**config.mk**
```make
export PLATFORM = ihp-sg13g2
export DESIGN_NAME = mem_copy_dma
export DESIGN_NICKNAME = d
export VERILOG_FILES = /design/src/rtl/mem_copy_dma.sv
export SDC_FILE = /design/constraint.sdc
export NUM_CORES = 1
export LEC_CHECK = 0
export BUFFER_PORTS_ARGS = -buffer_cell sg13g2_buf_2
export CAP_MARGIN = 25
export CORE_ASPECT_RATIO = 0.9
export CORE_MARGIN = 22
export CORE_UTILIZATION = 40
export DETAILED_ROUTE_END_ITERATION = 8
export SLEW_MARGIN = 40
export SYNTH_ARGS = -nofsm -noshare
export SYNTH_HDL_FRONTEND = slang
export SYNTH_SLANG_ARGS = --single-unit
```
**constraint.sdc**
```tcl
create_clock -name clk_i -period 5.21 [get_ports clk_i]
set_clock_uncertainty 0.15 [all_clocks]
set_input_delay 1.3025 -clock clk_i [delete_from_list [all_inputs] [get_ports clk_i]]
set_output_delay 1.3025 -clock clk_i [all_outputs]
set_load 0.01 [all_outputs]
```
**src/rtl/mem_copy_dma.sv**
```systemverilog
// mem_copy_dma: register-programmed word copy engine.
// Software loads SRC/DST/LEN through the config port and pulses CTRL.start.
// The engine then alternates one read and one write per word on the host bus,
// with at most one bus transaction outstanding.
module mem_copy_dma #(
    parameter int AddrWidth   = 32,
    parameter int DataWidth   = 32,
    parameter int MaxLenWidth = 16
) (
    input  logic                   clk_i,
    input  logic                   rst_i,
    input  logic                   device_req_i,
    input  logic [AddrWidth-1:0]   device_addr_i,
    input  logic                   device_we_i,
    input  logic [3:0]             device_be_i,
    input  logic [DataWidth-1:0]   device_wdata_i,
    output logic                   device_rvalid_o,
    output logic [DataWidth-1:0]   device_rdata_o,
    output logic                   host_req_o,
    input  logic                   host_gnt_i,
    output logic [AddrWidth-1:0]   host_addr_o,
    output logic                   host_we_o,
    output logic [3:0]             host_be_o,
    output logic [DataWidth-1:0]   host_wdata_o,
    input  logic                   host_rvalid_i,
    input  logic [DataWidth-1:0]   host_rdata_i,
    input  logic                   host_err_i,
    output logic                   irq_o
);

    localparam logic [2:0] IDLE    = 3'd0;
    localparam logic [2:0] RD_REQ  = 3'd1;
    localparam logic [2:0] RD_WAIT = 3'd2;
    localparam logic [2:0] WR_REQ  = 3'd3;
    localparam logic [2:0] WR_WAIT = 3'd4;

    localparam logic [2:0] SEL_SRC    = 3'd0;
    localparam logic [2:0] SEL_DST    = 3'd1;
    localparam logic [2:0] SEL_LEN    = 3'd2;
    localparam logic [2:0] SEL_CTRL   = 3'd3;
    localparam logic [2:0] SEL_STATUS = 3'd4;

    logic [2:0]             state;
    logic [AddrWidth-1:0]   src_q, dst_q, cur_src, cur_dst;
    logic [MaxLenWidth-1:0] len_q, remaining;
    logic [DataWidth-1:0]   data_buf;
    logic                   ie_q, done_q, err_q;

    logic                   busy, cfg_wr, start_cmd, rsp_err, last_wr, done_set;
    logic [2:0]             reg_sel;
    logic [AddrWidth-1:0]   src_wr, dst_wr;
    logic [MaxLenWidth-1:0] len_wr;
    logic [DataWidth-1:0]   rd_mux;

    // Address bits outside [4:2] do not select a register.
    logic unused_addr_bits;
    assign unused_addr_bits = ^{device_addr_i[AddrWidth-1:5], device_addr_i[1:0]};

    // Merge write data into an old value one byte lane at a time.
    function automatic logic [DataWidth-1:0] be_merge(input logic [DataWidth-1:0] old_val,
                                                      input logic [DataWidth-1:0] wr_val,
                                                      input logic [3:0]           be);
        logic [DataWidth-1:0] res;
        res = old_val;
        for (int i = 0; i < DataWidth / 8 && i < 4; i++) begin
            if (be[i]) res[i*8 +: 8] = wr_val[i*8 +: 8];
        end
        return res;
    endfunction

    assign reg_sel   = device_addr_i[4:2];
    assign busy      = (state != IDLE);
    assign cfg_wr    = device_req_i & device_we_i;
    assign start_cmd = cfg_wr && (reg_sel == SEL_CTRL) && device_be_i[0]
                       && device_wdata_i[0] && !busy;
    assign rsp_err   = host_rvalid_i && host_err_i && (state == RD_WAIT || state == WR_WAIT);
    assign last_wr   = (state == WR_WAIT) && host_rvalid_i && !host_err_i
                       && (remaining == MaxLenWidth'(1));
    assign done_set  = rsp_err | last_wr | (start_cmd && (len_q == '0));
    assign irq_o     = done_q & ie_q;

    // Byte-enable merged write values; word addresses keep the low two bits clear.
    always_comb begin
        src_wr      = AddrWidth'(be_merge(DataWidth'(src_q), device_wdata_i, device_be_i));
        src_wr[1:0] = 2'b00;
        dst_wr      = AddrWidth'(be_merge(DataWidth'(dst_q), device_wdata_i, device_be_i));
        dst_wr[1:0] = 2'b00;
        len_wr      = MaxLenWidth'(be_merge(DataWidth'(len_q), device_wdata_i, device_be_i));
    end

    // Register read multiplexer; undecoded offsets return zero.
    always_comb begin
        rd_mux = '0;
        case (reg_sel)
            SEL_SRC:    rd_mux = DataWidth'(src_q);
            SEL_DST:    rd_mux = DataWidth'(dst_q);
            SEL_LEN:    rd_mux = DataWidth'(len_q);
            SEL_CTRL:   rd_mux[1] = ie_q;
            SEL_STATUS: rd_mux[2:0] = {err_q, done_q, busy};
            default:    rd_mux = '0;
        endcase
    end

    // Config response: one cycle after every request, read data registered with it.
    always_ff @(posedge clk_i or posedge rst_i) begin
        if (rst_i) begin
            device_rvalid_o <= 1'b0;
            device_rdata_o  <= '0;
        end else begin
            device_rvalid_o <= device_req_i;
            device_rdata_o  <= (device_req_i && !device_we_i) ? rd_mux : '0;
        end
    end

    // Software-visible configuration; SRC/DST/LEN are frozen while a copy runs.
    always_ff @(posedge clk_i or posedge rst_i) begin
        if (rst_i) begin
            src_q <= '0;
            dst_q <= '0;
            len_q <= '0;
            ie_q  <= 1'b0;
        end else if (cfg_wr) begin
            if (!busy && reg_sel == SEL_SRC) src_q <= src_wr;
            if (!busy && reg_sel == SEL_DST) dst_q <= dst_wr;
            if (!busy && reg_sel == SEL_LEN) len_q <= len_wr;
            if (reg_sel == SEL_CTRL && device_be_i[0]) ie_q <= device_wdata_i[1];
        end
    end

    // Sticky done/err flags: start clears, software W1C clears, hardware set wins.
    always_ff @(posedge clk_i or posedge rst_i) begin
        if (rst_i) begin
            done_q <= 1'b0;
            err_q  <= 1'b0;
        end else begin
            if (start_cmd) begin
                done_q <= 1'b0;
                err_q  <= 1'b0;
            end else if (cfg_wr && reg_sel == SEL_STATUS && device_be_i[0]) begin
                if (device_wdata_i[1]) done_q <= 1'b0;
                if (device_wdata_i[2]) err_q  <= 1'b0;
            end
            if (done_set) done_q <= 1'b1;
            if (rsp_err)  err_q  <= 1'b1;
        end
    end

    // Copy sequencer: read a word, write it, advance pointers, repeat.
    always_ff @(posedge clk_i or posedge rst_i) begin
        if (rst_i) begin
            state     <= IDLE;
            cur_src   <= '0;
            cur_dst   <= '0;
            remaining <= '0;
            data_buf  <= '0;
        end else begin
            case (state)
                IDLE: begin
                    if (start_cmd) begin
                        cur_src   <= src_q;
                        cur_dst   <= dst_q;
                        remaining <= len_q;
                        if (len_q != '0) state <= RD_REQ;
                    end
                end
                RD_REQ:  if (host_gnt_i) state <= RD_WAIT;
                RD_WAIT: begin
                    if (host_rvalid_i) begin
                        if (host_err_i) begin
                            state <= IDLE;
                        end else begin
                            data_buf <= host_rdata_i;
                            state    <= WR_REQ;
                        end
                    end
                end
                WR_REQ:  if (host_gnt_i) state <= WR_WAIT;
                WR_WAIT: begin
                    if (host_rvalid_i) begin
                        if (host_err_i) begin
                            state <= IDLE;
                        end else begin
                            remaining <= remaining - MaxLenWidth'(1);
                            cur_src   <= cur_src + AddrWidth'(4);
                            cur_dst   <= cur_dst + AddrWidth'(4);
                            state     <= last_wr ? IDLE : RD_REQ;
                        end
                    end
                end
                default: state <= IDLE;
            endcase
        end
    end

    // Host bus drive: outputs are a pure function of state, so they hold while waiting for grant.
    always_comb begin
        host_req_o   = (state == RD_REQ) || (state == WR_REQ);
        host_we_o    = (state == WR_REQ);
        host_be_o    = 4'hF;
        host_addr_o  = '0;
        host_wdata_o = '0;
        if (state == RD_REQ) host_addr_o = cur_src;
        if (state == WR_REQ) begin
            host_addr_o  = cur_dst;
            host_wdata_o = data_buf;
        end
    end

endmodule

```
==> results of run 1 <==
==> routing by layer <==
layer / wire length [µm] / GRT usage (%) / vias up / share of wire, %
Metal1: - / - / 5006 / -
Metal3: 24600 / 15.0 / 231 / 48
Metal5: 47 / 0 / - / 0.092
Metal2: 25000 / 19.6 / 4686 / 49
Metal4: 1420 / 0.245 / 5 / 2.8
==> cells by family (layout without fill, tap and decap cells) <==
group                  after synthesis  after routing
AND/OR/NAND/NOR                    456            456
XOR/XNOR                             1              1
buffers and inverters              175            384
AO/OA/AOI/OAI                      277            277
multiplexers                       124            124
flip-flops                         223            223
other                                2              6
==> how the worst max path moves through the flow <==
stage	cells past startpoint	startpoint	slack, ns	end
floorplan	1	rst_i	1.64	cur_dst[10]
global placement	11	device_req_i	1.84	cur_dst[14]
detailed placement	11	device_req_i	1.81	cur_dst[14]
CTS	8	state[2]	1.79	host_wdata_o[16]
global route	8	state[2]	1.62	host_wdata_o[3]
finish	8	state[2]	1.85	host_wdata_o[16]
==> cell usage in the layout, fill, tap and decap left out, drive strengths merged <==
cell type / n
a21o: 20
nor2b: 10
a221oi: 8
nand3: 48
or4: 9
o21ai: 96
buf: 344
and4: 5
nor2: 89
nand3b: 8
mux2: 124
nor3: 23
xor2: 1
nand4: 40
a21oi: 90
tielo: 2
inv: 40
a22oi: 63
nand2: 87
or3: 4
and2: 49
and3: 7
tiehi: 4
dfrbpq: 223
nor4: 28
or2: 8
nand2b: 41
==> worst reg2reg max path, delay by kind of cell (launching register included) <==
| family | cells | stage delay, ns |
|---|---|---|
| AO/OA/AOI/OAI | 2 | 0.18 |
| buffers and inverters | 7 | 1.30 |
| flip-flops | 1 | 0.17 |
| AND/OR/NAND/NOR | 3 | 0.59 |
==> state kept, by name (all words and copies together) (netlist names) <==
name             flops
cur_dst             30
cur_src             30
data_buf            32
device_rdata_o      32
device_rvalid_o      1
done_q               1
dst_q               30
err_q                1
ie_q                 1
len_q               16
remaining           16
src_q               30
state                3
==> power breakdown <==
part           internal, µW  switching (µW)
Clock                   847             484
Combinational           546             598
Sequential             3120             397
==> cell type report <==
cell class | count | area, µm²
clock buffers | 33 | 1390
clock inverters | 1 | 5.44
fillers | 3095 | 28100
inverters | 39 | 214
multi-input cells | 858 | 9150
flip-flops and latches | 223 | 10900
tie cells | 6 | 43.5
repair buffers | 311 | 2570
==> stage by stage <==
stage	cell area (µm²)	util (%)	hold WS, ns	instances	setup WS (ns)
after floorplan	21400	-	0.116	1262	1.64
after global placement	22900	43.7	0.134	1437	1.84
after detailed placement	22900	43.7	0.139	1437	1.81
after CTS	24300	46.3	0.145	1471	1.79
after global routing	24300	46.3	0.160	1471	1.62
final	24300	46.3	0.143	1471	1.85
==> metrics.cfg, run 1 <==
[worst_hold_path]
hp-class = reg2reg
holdPathStages = 2
min-delay-start = err_q
whs_endpoint = err_q

[synth]
synth_cell_types = 31
syn_inst = 1258
yosys_warnings = 1
synth_area_leader_cell = dfrbpq_1
synth-compound-area-share_pct = 12.8
synth_mux_area_share_pct = 10.5
ys_seq_area_share_pct = 51.1
synthSimpleGateAreaFrac_pct = 19.4
synth_comb_area_leader = simple AND/OR/NAND/NOR gates
synth_top_area_share_pct = 51.1
synth_area_leaders = dfrbpq_1 (51%), mux2_1 (11%), o21ai_1 (4.1%)
ys.flop_type = dfrbpq_1
ys_ff_latch = 223
yosysMostFrequentCell = dfrbpq_1
syn_avg_cell_area_um2 = 17.0
synth.top_cells.by_count = dfrbpq_1 (223), mux2_1 (124), buf_1 (107), o21ai_1 (96), a21oi_1 (90)
synth-xor-area-share_pct = 0.0678
synthesis.area_um2 = 21400

[sta]
fin_crit_sh_pct = 64.5
fin_tns_setup_ns = 0
layout_min_cycle_time_ns = 3.36
final_hold_viol_count = 0
rsz0062_at_grt = no
setup_viol = 0
worstMarginPinSlew_ns = 0.927
drv_fanout = 0
slew_headroom_pct = 63.0
finalMaxSlewViolations = 0
fmax_mhz = 297

[floorplan]
well_tap_count = 0
die_h_um = 263
io_pins = 211
die_x_um = 288
num_rows = 57
die-area_um2 = 75800
initial_core_util_pct = 40.8
core_area_um2 = 52400

[route]
remaining_drc_errors = 0
dr.first_iter.drc_count = 442
firstDrtPassIters = 4
num_vias = 9928
ant_nets = 0
viasPerCell = 6.75
wl_per_cell_um = 34.7
wl_um = 51100

[setup_path]
arrival_ns = 1.91
cp_num_buf_inv = 5
crit_type = reg2out
r2r_setup_slack_ns = 2.67
cp.required_ns = 3.76
endpoint_kind = output port
r2r_end = cur_dst[14]
cp_max_fo = 8
path_cells = inv_1 > nand2_1 > inv_1 > and2_1 > buf_1 > buf_1 > and2_1 > buf_2
startpoint_type = flip-flop
crit_path_max_incr_delay_ns = 0.29
r2r-start = state[1]
reg2reg_depth = 12
critPathTopFamily = buffers and inverters
cp_slowest_cell = nand2_1

[clock_tree]
ctsResizeCount = 0
cts_max_level = 2
postCtsSetupBuffers = 0
hold_buffers = 0
clkSinkCount = 223
cts_tree = done
cts-root-buf = buf_8
cts_buffers = 33
clk_pin_slew_ns = 0.03
clock_latency_ns = 0.31
clk_path_buf_depth = 3

[final_layout]
drive_above_1_share_pct = 14.5
syn_to_final_growth_pct = 13.5
antenna_cells = 0
fin_nets = 1579

[grt]
grt-ovfl-total = 0
grt_max_degree = 9
grt_pass1_vias = 10174
grt_usage_pct = 8.60
grt_pass1_wl_um = 75100
antenna_found_initial = 0

[status]
status = finished clean

[place]
place_hpwl_um = 40900
port-buffer-count = 175
finalWeightedCongestion = 0.529

[pwr]
p_per_area_nw_per_um2 = 247
power_leakage_uw = 1.89
p_total_uw = 6000
ir_drop_v = 0.00607

[job]
maxCapViolations = 0

Power figures use the tool's default switching activity.
==> run 2: changes to the inputs <==
--- a/config.mk
+++ b/config.mk
@@ -5,6 +5,7 @@
 export SDC_FILE = /design/constraint.sdc
 export NUM_CORES = 1
 export LEC_CHECK = 0
+export ABC_AREA = 1
 export BUFFER_PORTS_ARGS = -buffer_cell sg13g2_buf_2
 export CAP_MARGIN = 25
 export CORE_ASPECT_RATIO = 0.9
==> constraint.sdc (replaced) <==
create_clock -name clk_i -period 3.3 [get_ports clk_i]
set_clock_uncertainty 0.15 [all_clocks]
set_input_delay 0.825 -clock clk_i [delete_from_list [all_inputs] [get_ports clk_i]]
set_output_delay 0.825 -clock clk_i [all_outputs]
set_load 0.01 [all_outputs]
==> run 2 against run 1 <==
  * Worst setup slack got worse by 1.5 ns
  * Combinational power increased by 68%
  * Sequential cell count unchanged
  * Die area decreased by 5.8%
  * Sequential share of layout area increased by 1.7 points
  * Synthesized cell count increased by 2.5%
  * Clock-buffer cell count unchanged
  * Cell count increased by 6.6%
  * Highest routed layer is now Metal4
  * Critical path depth increased by 1
  * Worst hold slack got worse by 0.0043 ns
  * Sequential power increased by 47%
==> metrics.cfg, run 2 <==
[status]
status = finished clean

[sta]
drv_fanout = 0
setup_viol = 0
fin_crit_sh_pct = 89.7
fin_tns_setup_ns = 0
layout_min_cycle_time_ns = 2.96
finalMaxSlewViolations = 0
final_hold_viol_count = 0
final.setup.worst_slack_ns = 0.340
worstMarginPinSlew_ns = 0.426
rsz0062_at_grt = no
fmax_mhz = 338
slew_headroom_pct = 83.0

[final_layout]
fin_nets = 1676
final_cell_mix = dfrbpq_1 (223), o21ai_1 (208), nand2_1 (200)
mostFrequentLayoutCell = dfrbpq_1
antenna_cells = 0
drive_above_1_share_pct = 14.8
final_cell_area_um2 = 23400
fin_util_pct = 47.9
final.fill_count = 2916
multi_input_area_um2 = 7460
syn_to_final_growth_pct = 17.5
seqCellArea_um2 = 10900
top_regs = data_buf x32, device_rdata_o x32

[synth]
synthesis.area_um2 = 19900
syn_avg_cell_area_um2 = 15.4
synth_area_leader_cell = dfrbpq_1
syn_inst = 1290
synth_top_area_share_pct = 54.9
synth_area_leaders = dfrbpq_1 (55%), o21ai_1 (9.5%), nand2_1 (7.3%)
yosysMostFrequentCell = dfrbpq_1
synth_cell_types = 29
ys_seq_area_share_pct = 54.9
ys_ff_latch = 223
ys.flop_type = dfrbpq_1
yosys_warnings = 1
synth.top_cells.by_count = dfrbpq_1 (223), o21ai_1 (208), nand2_1 (200), inv_1 (165), nor2_1 (109)

[route]
wl_per_cell_um = 28.4
wl_um = 44600
ant_nets = 0
dr.first_iter.drc_count = 376
num_vias = 9474
remaining_drc_errors = 0
viasPerCell = 6.04
firstDrtPassIters = 4

[setup_path]
crit_type = reg2out
r2r-start = cur_dst[2]
cp.required_ns = 2.32
crit_path_max_incr_delay_ns = 0.31
path_cells = inv_1 > nor2_1 > nand2_1 > inv_2 > buf_1 > buf_1 > nand2_1 > o21ai_1 > buf_2
cp_max_fo = 8
cp_num_buf_inv = 5
reg2reg_depth = 15
endpoint_kind = output port
critPathTopFamily = buffers and inverters
arrival_ns = 1.98
r2r_end = cur_dst[31]
cp_slowest_cell = nand2_1
startpoint_type = flip-flop
r2r_setup_slack_ns = 0.44
worst-path-stages = 9

[floorplan]
io_pins = 211
initial_core_util_pct = 40.8
die_x_um = 279
die-area_um2 = 71400
num_rows = 55
core_area_um2 = 48800
well_tap_count = 0
die_h_um = 256

[job]
maxCapViolations = 0

[grt]
grt_usage_pct = 7.96
grt_pass1_vias = 9848
grt-ovfl-total = 0
antenna_found_initial = 0
grt_max_degree = 9
grt_pass1_wl_um = 67000

[clock_tree]
cts_tree = done
cts-root-buf = buf_8
clk_path_buf_depth = 3
clock_latency_ns = 0.30
cts_max_level = 2
postCtsSetupBuffers = 0
cts_buffers = 33
clk_pin_slew_ns = 0.03
clkSinkCount = 223

[worst_hold_path]
hp-class = reg2reg
holdPathStages = 2
whs_endpoint = data_buf[5]
min-delay-start = data_buf[5]

[pwr]
p_per_area_nw_per_um2 = 393
p_clk_share_pct = 22.8
switching_power_uw = 2270
combPwrFrac_pct = 20.9
switching_share_pct = 24.7
power_leakage_uw = 1.70
pwr-share-seq_pct = 56.3
ir_drop_v = 0.0173
p_int_uw = 6920

[place]
place_hpwl_um = 35400
finalWeightedCongestion = 0.556
pre_cts_slack_ns = 0.415
port-buffer-count = 175
post_dp_cell_area_um2 = 22000

[run 2: worst reg2reg max path: stages (launching register included)]
cell and delay [ns]:
dfrbpq_1 0.21, nand3_1 0.17, nor3_2 0.13, nand4_1 0.24, nor3_2 0.18, nand4_1 0.27, nor3_2 0.20, nand4_1 0.20
nor3_2 0.19, nand4_1 0.20, nor3_2 0.24, nand3_1 0.15, nand2_1 0.06, nand3_1 0.07, nand2_1 0.06, nand2_2 0.04
[run 2: kinds of logic after synthesis]
kind of cell / synth area share (%)
DFF: 54.9
other: 0.0729
xor gates and xnor gates: 1.31
muxes: 1.37
buffers and inverters: 7.63
AOI/OAI and AO/OA: 18.3
and+or+nand+nor: 16.4
[run 2: routing by layer]
layer | part of all wire, % | vias to the layer above | track usage, % | wire length [µm]
Metal1 | - | 4978 | - | -
Metal2 | 49 | 4362 | 17.8 | 21900
Metal3 | 49 | 134 | 14.3 | 22000
Metal4 | 1.6 | 0 | 0.0242 | 728
Metal5 | 0 | - | 0 | 0
[run 2: final cells by class]
type                       count  area share, %
sequential                   223           46.7
timing repair buffer         318           11.4
tie                            6          0.186
clock buffer                  33           5.93
clock inverter                 1         0.0233
inverter                     167           3.92
multi-input combinational    820           31.9
[run 2: how the worst max path moves through the flow]
| stage | from | slack (ns) | endpoint |
|---|---|---|---|
| after floorplan | rst_i | 0.20 | cur_dst[10] |
| after global placement | device_we_i | 0.43 | cur_dst[29] |
| after detailed placement | device_we_i | 0.42 | cur_dst[29] |
| after CTS | state[0] | 0.18 | host_addr_o[18] |
| after global routing | state[0] | 0.10 | host_addr_o[15] |
| final | state[0] | 0.34 | host_addr_o[17] |
[run 2: repair_timing]
item                                    in CTS  in global routing
gates resized for setup                      0                  1
endpoints found under the setup margin       0                  6
hold buffers                                 0                  0
[run 2: power by group through the flow]
stage	Sequential, µW	Clock, µW	Combinational [µW]
6_report	5170	2100	1920
5_1_grt	5240	2200	2150
4_1_cts	5170	2120	1930
3_5_place_dp	5200	0	1920
3_3_place_gp	5190	0	1890
2_1_floorplan	5100	0	1230
[run 2: per-stage QoR]
| step | hold WS [ns] | power [µW] | cells |
|---|---|---|---|
| 2_1_floorplan | 0.119 | 6320 | 1294 |
| 3_3_place_gp | 0.132 | 7070 | 1534 |
| 3_5_place_dp | 0.133 | 7120 | 1534 |
| 4_1_cts | 0.140 | 9230 | 1568 |
| 5_1_grt | 0.157 | 9600 | 1568 |
| 6_report | 0.138 | 9190 | 1568 |
==> run 3: changes to the inputs <==
--- a/config.mk
+++ b/config.mk
@@ -8,7 +8,6 @@
 export ABC_AREA = 1
 export BUFFER_PORTS_ARGS = -buffer_cell sg13g2_buf_2
 export CAP_MARGIN = 25
-export CORE_ASPECT_RATIO = 0.9
 export CORE_MARGIN = 22
 export CORE_UTILIZATION = 40
 export DETAILED_ROUTE_END_ITERATION = 8
==> run 3 against run 2 <==
  * Clock power about the same
  * Cell area decreased by 0.15%
  * Register-to-register slack got worse by 0.02 ns
  * Non-clock buffer count decreased by 3
  * Sequential cell count unchanged
  * Cell count decreased by 0.19%
  * Combinational power decreased by 2%
  * Worst setup slack improved by 0.079 ns
  * Via count increased by 0.20%
  * Critical path type is now reg2reg
==> metrics.cfg, run 3 (synthesized netlist as in run 2, its figures left out) <==
[route]
wl_per_cell_um = 28.2
remaining_drc_errors = 0
firstDrtPassIters = 4
wl_um = 44200
num_vias = 9493
route.top_layer_used = Metal4
route.metal4.wl_um = 879
dr.first_iter.drc_count = 491
ant_nets = 0
viasPerCell = 6.07
metal2_length_um = 24600
wl_metal3_um = 18700

[floorplan]
die_x_um = 267
well_tap_count = 0
initial_core_util_pct = 40.8
die-area_um2 = 71400
num_rows = 58
core_area_um2 = 48800
io_pins = 211
die_h_um = 267

[status]
status = finished clean

[final_layout]
final_cell_mix = dfrbpq_1 (223), o21ai_1 (208), nand2_1 (200)
top_regs = data_buf x32, device_rdata_o x32
stdcell_count = 1565
drive_above_1_share_pct = 14.6
syn_to_final_growth_pct = 17.3
mostFrequentLayoutCell = dfrbpq_1
final_cell_area_um2 = 23400
fin_nets = 1673
antenna_cells = 0

[place]
post_dp_cell_area_um2 = 22000
port-buffer-count = 175
finalWeightedCongestion = 0.518
dp_cells = 1531
place_hpwl_um = 35000

[pwr]
p_per_area_nw_per_um2 = 392
ir_drop_v = 0.0196
power_leakage_uw = 1.70

[sta]
drv_fanout = 0
rsz0062_at_grt = no
fin_crit_sh_pct = 87.3
finalMaxSlewViolations = 0
setup_viol = 0
slew_headroom_pct = 86.6
worstMarginPinSlew_ns = 0.335
fin_tns_setup_ns = 0
layout_min_cycle_time_ns = 2.88
fmax_mhz = 347
timing.hold.ws_ns = 0.138
final_hold_viol_count = 0

[worst_hold_path]
min-delay-start = data_buf[1]
hp-class = reg2reg

[job]
maxCapViolations = 0

[setup_path]
endpoint_kind = flip-flop
cp.required_ns = 3.33
crit_type = reg2reg
r2r_setup_slack_ns = 0.42
startpoint_type = flip-flop
cp_max_fo = 6
r2r-start = cur_dst[2]
startpoint = cur_dst[2]
arrival_ns = 2.91

[clock_tree]
clk_pin_slew_ns = 0.03
hold_buffers = 0
cts_buffers = 33
cts_max_level = 2
cts-root-buf = buf_8
clock_latency_ns = 0.30
cts_tree = done
postCtsSetupBuffers = 0
clk_path_buf_depth = 3
ctsResizeCount = 0
clkSinkCount = 223

[grt]
antenna_found_initial = 1
grt_pass1_wl_um = 67200
grt_max_degree = 9
grt_usage_pct = 7.94
grt_pass1_vias = 9675
grt-ovfl-total = 0

==> run 3: changes by cell type in the layout (fill, tap and decap cells not counted), sizes merged <==
cell / delta
buf: -3
==> run 3: layout make-up <==
class                      instances  area [µm²]
sequential                       223       10900
timing repair buffer             315        2630
clock buffer                      33        1390
clock inverter                     1        5.44
fill                            2945       25500
tie                                6        43.5
multi-input combinational        820        7460
inverter                         167         914
==> run 3: final timing paths <==
check,end,depth (start not counted)
setup / recovery,cur_dst[29],14
hold / removal,data_buf[1],2
setup reg to reg,cur_dst[29],14
hold reg to reg,data_buf[1],2
max in group asynchronous,device_rdata_o[8],6
min in group asynchronous,device_rdata_o[4],3
==> run 3: critical path, cell delays in order (launching register included) <==
cell	delay, ns
dfrbpq_1	0.21
nand3_1	0.15
nor3_2	0.13
nand4_1	0.21
nor3_2	0.18
nand4_1	0.27
nor3_2	0.20
nand4_1	0.28
nor3_2	0.20
nand4_1	0.19
nor3_2	0.22
nand2b_2	0.10
xnor2_1	0.11
o21ai_1	0.09
nand2_1	0.05
==> run 3: per-stage QoR <==
stage | setup WS (ns) | power, µW | util (%)
6_report | 0.419 | 9160 | 47.8
5_1_grt | 0.0640 | 9580 | 47.8
4_1_cts | 0.423 | 9210 | 47.8
3_5_place_dp | 0.412 | 7100 | 45.0
3_3_place_gp | 0.454 | 7040 | 45.0
2_1_floorplan | 0.204 | 6320 | -
==> run 3: metal layers <==
metal | vias up | track usage (%)
Metal1 | 4990 | -
Metal2 | 4346 | 20.6
Metal3 | 157 | 12.1
Metal4 | 0 | 0
Metal5 | - | 0
==> run 3: power breakdown <==
group | switching, µW | internal (µW) | total, µW
combinational | 1110 | 769 | 1880
sequential | 365 | 4820 | 5180
clock | 761 | 1340 | 2100
total | 2240 | 6920 | 9160
